[src/rtl/sci_frame_rx_pkg.sv]
// Shared constants for the SCI frame receiver: NN input sizing, start byte,
// error codes and parser state encodings.
package sci_frame_rx_pkg;

  localparam int I_NUM = 64;
  localparam int D_LEN = 8;

  function automatic int bytes_of(input int nbits);
    return (nbits + 7) / 8;
  endfunction

  localparam int I_BYTES = bytes_of(I_NUM);

  localparam logic [7:0] SOF_BYTE = 8'hAA;

  localparam logic [2:0] ERR_NONE    = 3'd0;
  localparam logic [2:0] ERR_BAD_LEN = 3'd1;
  localparam logic [2:0] ERR_CSUM    = 3'd2;
  localparam logic [2:0] ERR_TIMEOUT = 3'd3;
  localparam logic [2:0] ERR_LINE    = 3'd4;
  localparam logic [2:0] ERR_BUSY    = 3'd5;

  localparam logic [1:0] ST_IDLE = 2'd0;
  localparam logic [1:0] ST_LEN  = 2'd1;
  localparam logic [1:0] ST_PAY  = 2'd2;
  localparam logic [1:0] ST_CSUM = 2'd3;

endpackage

[src/rtl/sci_byte_sync.sv]
// Two-flop synchronizer for an asynchronous level followed by a registered
// rising-edge detector producing a single-cycle strobe.
module sci_byte_sync (
  input  logic clk,
  input  logic rst_n,
  input  logic sig_i,
  output logic stb_o
);

  logic [2:0] sh_q;
  logic       stb_q;

  // Synchronizer chain; sh_q[2] is the delayed copy used for edge detection.
  always_ff @(posedge clk) begin
    if (!rst_n) begin
      sh_q  <= 3'b000;
      stb_q <= 1'b0;
    end else begin
      sh_q  <= {sh_q[1:0], sig_i};
      stb_q <= sh_q[1] & ~sh_q[2];
    end
  end

  assign stb_o = stb_q;

endmodule

[src/rtl/sci_frame_rx.sv]
// Frame parser between the UART receiver and the NN core input register:
// SOF / LEN / payload / CSUM with inter-byte timeout and error reporting.
module sci_frame_rx
  import sci_frame_rx_pkg::*;
#(
  parameter int         I_NUM       = sci_frame_rx_pkg::I_NUM,
  parameter int         TIMEOUT_CYC = 100000,
  parameter logic [7:0] SOF         = SOF_BYTE
) (
  input  logic             clk,
  input  logic             rst_n,
  input  logic [7:0]       rx_data,
  input  logic             rx_ready,
  input  logic             rx_error,
  input  logic             nn_finish,
  output logic [I_NUM-1:0] a_in,
  output logic             nn_start,
  output logic             busy,
  output logic             frame_err,
  output logic [2:0]       err_code,
  output logic [7:0]       err_cnt
);

  localparam int             NBYTES   = bytes_of(I_NUM);
  localparam int             TW       = $clog2(TIMEOUT_CYC + 1);
  localparam logic [TW-1:0]  TMO_LAST = TW'(TIMEOUT_CYC - 1);
  localparam logic [7:0]     LEN_OK   = 8'(NBYTES);
  localparam logic [7:0]     IDX_LAST = 8'(NBYTES - 1);

  logic byte_stb;
  logic err_stb;

  sci_byte_sync u_sync_ready (.clk(clk), .rst_n(rst_n), .sig_i(rx_ready), .stb_o(byte_stb));
  sci_byte_sync u_sync_error (.clk(clk), .rst_n(rst_n), .sig_i(rx_error), .stb_o(err_stb));

  logic [1:0]          state_q, state_d;
  logic [7:0]          idx_q, idx_d;
  logic [7:0]          sum_q, sum_d;
  logic [TW-1:0]       tmo_q, tmo_d;
  logic [NBYTES*8-1:0] shadow_q, shadow_d;
  logic [I_NUM-1:0]    a_in_q, a_in_d;
  logic                nn_start_q, nn_start_d;
  logic                busy_q, busy_d;
  logic                frame_err_q, frame_err_d;
  logic [2:0]          err_code_q, err_code_d;
  logic [7:0]          err_cnt_q, err_cnt_d;
  logic                raise;
  logic [2:0]          code;
  logic                busy_eff;

  // Parser next state; nn_finish is folded into busy before the CSUM decision.
  always_comb begin
    state_d    = state_q;
    idx_d      = idx_q;
    sum_d      = sum_q;
    shadow_d   = shadow_q;
    a_in_d     = a_in_q;
    nn_start_d = 1'b0;
    raise      = 1'b0;
    code       = ERR_NONE;
    busy_eff   = busy_q & ~nn_finish;
    busy_d     = busy_eff;
    if (state_q == ST_IDLE) begin
      tmo_d = '0;
    end else begin
      tmo_d = tmo_q + TW'(1);
    end

    if (err_stb) begin
      raise   = 1'b1;
      code    = ERR_LINE;
      state_d = ST_IDLE;
    end else if ((state_q != ST_IDLE) && (tmo_q == TMO_LAST)) begin
      raise   = 1'b1;
      code    = ERR_TIMEOUT;
      state_d = ST_IDLE;
    end else if (byte_stb) begin
      tmo_d = '0;
      case (state_q)
        ST_IDLE: begin
          if (rx_data == SOF) begin
            state_d = ST_LEN;
          end else begin
            state_d = ST_IDLE;
          end
        end
        ST_LEN: begin
          if (rx_data == LEN_OK) begin
            shadow_d = '0;
            idx_d    = 8'd0;
            sum_d    = rx_data;
            state_d  = ST_PAY;
          end else begin
            raise   = 1'b1;
            code    = ERR_BAD_LEN;
            state_d = ST_IDLE;
          end
        end
        ST_PAY: begin
          shadow_d[{idx_q, 3'b000} +: 8] = rx_data;
          sum_d = sum_q + rx_data;
          idx_d = idx_q + 8'd1;
          if (idx_q == IDX_LAST) begin
            state_d = ST_CSUM;
          end else begin
            state_d = ST_PAY;
          end
        end
        ST_CSUM: begin
          if ((sum_q + rx_data) != 8'd0) begin
            raise = 1'b1;
            code  = ERR_CSUM;
          end else if (busy_eff) begin
            raise = 1'b1;
            code  = ERR_BUSY;
          end else begin
            a_in_d     = shadow_q[I_NUM-1:0];
            nn_start_d = 1'b1;
            busy_d     = 1'b1;
          end
          state_d = ST_IDLE;
        end
        default: state_d = ST_IDLE;
      endcase
    end else begin
      state_d = state_q;
    end

    frame_err_d = raise;
    if (raise) begin
      err_code_d = code;
      err_cnt_d  = (err_cnt_q == 8'hFF) ? err_cnt_q : err_cnt_q + 8'd1;
    end else begin
      err_code_d = err_code_q;
      err_cnt_d  = err_cnt_q;
    end
  end

  // State and output registers.
  always_ff @(posedge clk) begin
    if (!rst_n) begin
      state_q     <= ST_IDLE;
      idx_q       <= 8'd0;
      sum_q       <= 8'd0;
      tmo_q       <= '0;
      shadow_q    <= '0;
      a_in_q      <= '0;
      nn_start_q  <= 1'b0;
      busy_q      <= 1'b0;
      frame_err_q <= 1'b0;
      err_code_q  <= ERR_NONE;
      err_cnt_q   <= 8'd0;
    end else begin
      state_q     <= state_d;
      idx_q       <= idx_d;
      sum_q       <= sum_d;
      tmo_q       <= tmo_d;
      shadow_q    <= shadow_d;
      a_in_q      <= a_in_d;
      nn_start_q  <= nn_start_d;
      busy_q      <= busy_d;
      frame_err_q <= frame_err_d;
      err_code_q  <= err_code_d;
      err_cnt_q   <= err_cnt_d;
    end
  end

  assign a_in      = a_in_q;
  assign nn_start  = nn_start_q;
  assign busy      = busy_q;
  assign frame_err = frame_err_q;
  assign err_code  = err_code_q;
  assign err_cnt   = err_cnt_q;

endmodule
[config.mk]
export PLATFORM = ihp-sg13g2
export DESIGN_NAME = sci_frame_rx
export DESIGN_NICKNAME = d
export VERILOG_FILES = /design/src/rtl/sci_frame_rx_pkg.sv /design/src/rtl/sci_byte_sync.sv /design/src/rtl/sci_frame_rx.sv
export SDC_FILE = /design/constraint.sdc
export NUM_CORES = 1
export LEC_CHECK = 0
export BUFFER_PORTS_ARGS = -buffer_cell sg13g2_buf_2
export CAP_MARGIN = 20
export CORE_MARGIN = 24
export CORE_UTILIZATION = 40
export DETAILED_ROUTE_END_ITERATION = 8
export GPL_ROUTABILITY_DRIVEN = 0
export SLEW_MARGIN = 20
export SYNTH_ARGS = -nofsm -noshare
export SYNTH_HDL_FRONTEND = slang
export SYNTH_SLANG_ARGS = --single-unit
export TNS_END_PERCENT = 50
[constraint.sdc]
create_clock -name clk -period 4.31 [get_ports clk]
set_input_delay 0 -clock clk [delete_from_list [all_inputs] [get_ports clk]]
set_output_delay 0 -clock clk [all_outputs]
set_load 0.05 [all_outputs]
Word level (Yosys, flattened, before mapping)
Index checks and enable logic that the tools add are counted.
{"block": "word_totals", "reg_bits": 185, "in_bits": 13, "output_inout_bits": 78, "word_cells": 90}
{"block": "op_classes", "n_addsub": 5, "eq_ne": 9, "shift": 2, "muxes": 35, "n_bitwise": 14, "reduce_logical": 10}
{"op": "one-hot mux 64 bit (2 select lines)", "count": 1}
{"op": "two-way mux 17 bit", "count": 4}
{"op": "bitwise mux 64 bit", "count": 1}
{"op": "two-way mux 64 bit", "count": 1}
{"op": "variable shift 8 x 13 -> 64 bit (first input constant)", "count": 1}
{"op": "variable part select 8 x 13 -> 64 bit", "count": 1}
{"op": "one-hot mux 8 bit (2 select lines)", "count": 2}
{"op": "adder 17 x 1 -> 17 bit (second input constant)", "count": 1}
{"op": "== test 17 bit (second input constant)", "count": 1}
{"op": "adder 8 x 1 -> 8 bit (second input constant)", "count": 2}
{"op": "== test 8 bit (second input constant)", "count": 2}
{"op": "two-way mux 8 bit", "count": 2}
{"op": "two-way mux 1 bit", "count": 15}
{"op": "two-way mux 3 bit", "count": 5}
{"op": "negation 11 -> 13 bit", "count": 1}
{"op": "inverter 1 bit", "count": 11}
{"op": "adder 8 bit", "count": 1}
{"op": "== test 8 x 3 -> 1 bit (second input constant)", "count": 1}
{"op": "== test 8 x 4 -> 1 bit (second input constant)", "count": 1}
{"op": "one-hot mux 2 bit (4 select lines)", "count": 1}
{"op": "nonzero test 8 bit", "count": 1}
{"op": "one-hot mux 3 bit (2 select lines)", "count": 1}
{"op": "AND reduction 6 bit", "count": 1}
{"op": "OR reduction 6 bit", "count": 1}
{"op": "12 further kinds", "count": 16}

Longest topological paths before layout
{"block": "depth", "word_depth": 9, "mapped_depth": 15, "depth_no_buf": 9}

Modules after synthesis
From an unflattened synthesis, not the netlist that was laid out.
{"block": "unflattened", "cells_unflattened": 982, "area_unflattened_um2": 17439.6}
{"module": "sci_frame_rx", "n_inst": 1, "cells_each": 964, "area_per_inst_um2": 16949.7}
{"module": "sci_byte_sync", "n_inst": 2, "cells_each": 9, "area_per_inst_um2": 244.9}

Worst setup path before layout
Ideal clock, no wire load.
{"block": "synth_path", "kind": "register -> register", "start": "reg sum_q[0]", "end": "reg a_in_q[10] (netlist: a_in[10])", "arrival_ps": 1648, "t_required_ps": 4182, "slack_ps": 2533, "stages_incl_launch_ff": 16, "period_less_slack_ps": 1777, "path_cell_list": "dfrbpq_1 -> buf_8 -> a22oi_1 -> buf_4 -> a221oi_1 -> nor3_2 -> or2_2 -> mux2_2 -> mux2_1 -> buf_8 -> and3_2 -> buf_8 -> buf_16 -> buf_8 -> nand2_2 -> a21oi_2"}
{"block": "synth_between", "elab_chain_cells": 4}
{"element": "from (decl)", "line": "sci_frame_rx.sv:38", "text": "logic [7:0] sum_q, sum_d;"}
{"element": "from (signal assigned)", "line": "sci_frame_rx.sv:156", "text": "sum_q <= sum_d;"}
{"element": "adder 8 bit", "line": "sci_frame_rx.sv:110", "text": "if ((sum_q + rx_data) != 8'd0) begin"}
{"element": "nonzero test 8 bit", "line": "sci_frame_rx.sv:110"}
{"element": "inverter 1 bit (no source line)"}
{"element": "AND reduction 6 bit (no source line)"}
{"element": "to (signal assigned)", "line": "sci_frame_rx.sv:159", "text": "a_in_q <= a_in_d;"}
{"element": "to (decl)", "line": "sci_frame_rx.sv:41", "text": "logic [I_NUM-1:0] a_in_q, a_in_d;"}
Every way passes these cells.
A chain may end at the register's enable or synchronous reset.

Worst setup path after layout
{"block": "layout_path", "start": "in rx_data[2]", "end": "reg a_in_q[25] (netlist: a_in[25])"}
{"block": "layout_between", "elab_chain_cells": 4}
{"element": "from (decl)", "line": "sci_frame_rx.sv:12", "text": "input logic [7:0] rx_data,"}
{"element": "adder 8 bit", "line": "sci_frame_rx.sv:110"}
{"element": "nonzero test 8 bit", "line": "sci_frame_rx.sv:110"}
{"element": "inverter 1 bit (no source line)"}
{"element": "AND reduction 6 bit (no source line)"}
Every way passes these cells.

==> summary.txt <==
Timing
  • RSZ-0062 raised after global routing: no
  • Final Hold Viols: 0
  • Clock Skews: 0.005235 ns
  • Share of the cycle needed by the critical path after routing: 63.36%
  • Max-slew headroom: 81.77%
  • Sum of negative setup slack: 0 ns
  • Final critical-path setup slack: 1.579 ns
  • Final max-slew violation count: 0
  • Final setup violation count: 0
  • Maximum clock frequency: 0.3662 GHz
  • Max-fanout violation count: 1
  • Final critical delay including setup and external delays: 2.731 ns
  • Least-Margin Pin Slew: 0.4570 ns

Floorplanning
  • Placeable Area: 42,420 µm²
  • Die outline height: 256.1 µm
  • Tap cells: 0
  • Standard-cell row count: 54
  • Total I/O pin count: 91
  • Starting density of the core: 40.82%
  • Die ar.: 65,570 µm²
  • Die width: 256.1 µm

Worst setup path
  • Data arrival time of the critical path: 2.98 ns
  • Data required time of the critical path: 4.56 ns
  • Startpoint Class: primary input
  • First element of the critical path: rx_data[2]
  • Crit Path Category: in -> reg
  • Setup crit end kind: register
  • Worst reg-to-reg setup slack: 1.59 ns
  • Biggest fanout along the worst timing path: 8
  • Startpoint of the worst-slack reg-to-reg timing path: sum_q[1]

Routing
  • Detail Route Antenna Nets: 0
  • Via total after detailed routing: 7,124
  • Via/cell ratio: 5.442
  • Detailed-route DRC error count: 0
  • Detailed-router iteration count before antenna repair: 5
  • Final WL: 31,140 µm
  • Iter 0 DRT Violations: 314
  • Wire length per cell: 23.79 µm

Cells and area
  • Diode count: 0
  • Share of post-route cells with drive strength above 1: 17.49%
  • Area growth from synthesis to final layout: 17.78%
  • Commonest cells after routing, fill and taps aside: sg13g2_dfrbpq_1, sg13g2_tiehi, sg13g2_nor2_1
  • Count of filler cells inserted in the layout: 2,512
  • Number of nets in the layout: 1,317
  • Filler-free cell count of the finished design: 1,309

GRT
  • Pin count of the biggest net entering global routing: 17
  • Total routing resource utilization after global routing: 6.366%
  • Total overflow reported by the global router: 0
  • Number of antenna violations at the first check in global routing: 0
  • Wire length of the first global-routing pass: 49,360 µm
  • Number of global-route vias before repair: 7,587

Logic synthesis
  • Xor and xnor fraction of the mapped netlist area: 2.263%
  • Dominant combinational cell family by area after synthesis: simple AND/OR/NAND/NOR gates
  • Number of different library cells in the post-synthesis netlist: 38
  • Multiplexer fraction of the synthesized cell area: 0.2200%
  • Flip-flop cell with the highest count after synthesis: sg13g2_dfrbpq_1
  • Portion of the post-synthesis area used by sequential elements: 52.34%
  • Total of flip-flops plus latches after synthesis: 185
  • Post-Synthesis Cells: 985
  • Count of synthesis-stage warnings from yosys: 1
  • Simple-gate share of the synthesized area: 22.37%
  • Compound-gate portion of the synthesized area: 14.16%
  • Post-synth design cell area: 17,320 µm²
  • Average instance area after synthesis: 17.58 µm²

CTS
  • Post-CTS setup repair buffer count: 0
  • Clock tree from TritonCTS: done
  • Clock transition time at the flip-flop clock pins of the worst setup and hold paths: 0.03 ns
  • Root cell of the clock tree: sg13g2_buf_8
  • Number of clock sinks: 185
  • TritonCTS Buffers: 49
  • Clock buffer depth: 3
  • Clock latency of the later-clocked register in the worst-skew pair: 0.37 ns
  • Number of H-tree levels: 5

Run
  • Total of max-cap violations: 0

Pwr
  • LEAKAGE: 1470 nW
  • Peak supply drop: 5489 µV
  • Power Density: 198.7 nW/µm²
  • Overall power: 0.004053 W

Placed design
  • Port-buffer cells: 90
  • Number of placed instances with taps included: 1,242
  • Post-Place Setup Slack: 1.588 ns
  • Placed wire-length estimate after detailed placement: 23,820 µm

Outcome
  • Result of the run: finished, violations left
  • Violations in the final reports: fanout limit

Hold path
  • Hold path startpoint: rx_data[6]
  • Path class of the lowest-slack min-delay path: in -> reg
## sequential cells by signal, summed over array words and instances, names as in the netlist, 2 cells and up
signal and count:
tmo_q 17, err_code 3, err_cnt 8, shadow_q 64, state_q 2, a_in 64
idx_q 8, u_sync_error.sh_q 3, sum_q 8, u_sync_ready.sh_q 3
## area by class of cell
type                            count  area (µm²)  area share (%)
Inverter                           18       97.98          0.4803
Sequential cell                   185        9063           44.43
Clock buffer                       49        1504           7.374
Timing Repair Buffer              183        1593           7.810
Multi-Input combinational cell    682        6759           33.13
Clock inverter                      7       38.10          0.1868
Tie cell                          185        1343           6.582
## through the flow
| stage | cell area [µm²] | hold slack (ns) | utilization, % |
|---|---|---|---|
| detailed placement | 18680 | 0.1595 | 44.02 |
| finish | 20400 | 0.04879 | 48.08 |
| global placement | 18680 | 0.1570 | 44.02 |
| CTS | 20400 | 0.02839 | 48.08 |
| global route | 20400 | 0.05026 | 48.08 |
| floorplan | 18650 | 0.09128 | - |
## synthesized netlist by cell type, types with 2 or more instances
| master | instances | share of area (%) |
|---|---|---|
| sg13g2_dfrbpq_1 | 185 | 52 |
| sg13g2_a21o_1 | 8 | 0.59 |
| sg13g2_nand3_1 | 30 | 1.6 |
| sg13g2_buf_4 | 8 | 0.67 |
| sg13g2_xnor2_1 | 17 | 1.4 |
| sg13g2_a22oi_1 | 60 | 3.8 |
| sg13g2_buf_1 | 52 | 2.2 |
| sg13g2_buf_2 | 18 | 0.94 |
| sg13g2_buf_8 | 10 | 1.4 |
| sg13g2_nor4_2 | 4 | 0.50 |
| sg13g2_and3_1 | 5 | 0.37 |
| sg13g2_and3_2 | 2 | 0.15 |
| sg13g2_a21oi_2 | 57 | 4.8 |
| sg13g2_nor2_2 | 3 | 0.19 |
| sg13g2_and2_1 | 37 | 1.9 |
| sg13g2_a221oi_1 | 7 | 0.59 |
| sg13g2_nand3b_1 | 4 | 0.29 |
| sg13g2_nand2b_1 | 86 | 4.5 |
| sg13g2_nor2b_1 | 12 | 0.63 |
| sg13g2_nand4_1 | 5 | 0.31 |
| sg13g2_nor4_1 | 6 | 0.38 |
| sg13g2_and4_1 | 14 | 1.2 |
| sg13g2_buf_16 | 11 | 2.9 |
| sg13g2_o21ai_1 | 36 | 1.9 |
| sg13g2_or3_1 | 2 | 0.15 |
| sg13g2_a21oi_1 | 49 | 2.6 |
| sg13g2_xor2_1 | 10 | 0.84 |
| sg13g2_inv_1 | 18 | 0.57 |
| sg13g2_nor2_1 | 106 | 4.4 |
| sg13g2_or2_1 | 7 | 0.37 |
| sg13g2_nor3_1 | 14 | 0.73 |
| sg13g2_nor3_2 | 2 | 0.19 |
| sg13g2_nand2_1 | 77 | 3.2 |
| sg13g2_nand2_2 | 19 | 1.2 |
## report_power, final
group          internal (W)  switching [W]  total [W]
Combinational     0.0000217      0.0000622  0.0000840
Clock               0.00111       0.000533    0.00164
Sequential          0.00233    0.000000758    0.00233
Total               0.00346       0.000596    0.00405
## critical path, stage by stage
cell	delay [ns]
sg13g2_dlygate4sd3_1	0.35
sg13g2_buf_2	0.09
sg13g2_buf_1	0.15
sg13g2_buf_1	0.25
sg13g2_nand2_1	0.10
sg13g2_a221oi_1	0.16
sg13g2_nor3_2	0.08
sg13g2_or2_2	0.16
sg13g2_mux2_2	0.16
sg13g2_mux2_1	0.22
sg13g2_and3_2	0.26
sg13g2_buf_2	0.16
sg13g2_buf_1	0.17
sg13g2_buf_1	0.19
sg13g2_buf_1	0.15
sg13g2_buf_1	0.16
sg13g2_nand2_1	0.09
sg13g2_a21oi_2	0.07
## final timing paths
check / end / depth (start not counted)
setup / recovery: a_in[25] / 18
setup reg to reg: a_in[25] / 14
hold reg to reg: u_sync_ready.stb_o / 1
hold / removal: shadow_q[6] / 4
## layer usage
layer	vias to the layer above	share of wire, %	global-route usage [%]	wire (µm)
Metal1	3921	-	-	-
Metal5	-	0	0	0
Metal2	3143	54	15.50	16810
Metal4	0	1.1	0	340
Metal3	60	45	10.46	13990
## what timing repair did
item | in CTS | in global routing
endpoints found under the hold margin | 26 | 0
hold buffers | 11 | 0
setup endpoints to repair | 0 | 0
resized for setup | 0 | 0
## cell families after synthesis
| family | after synthesis |
|---|---|
| compound gates | 217 |
| flops | 185 |
| other cells | 1 |
| simple gates | 436 |
| buf+inv | 117 |
| xor+xnor | 27 |
| mux | 2 |
(Power assumes the default switching activity.)
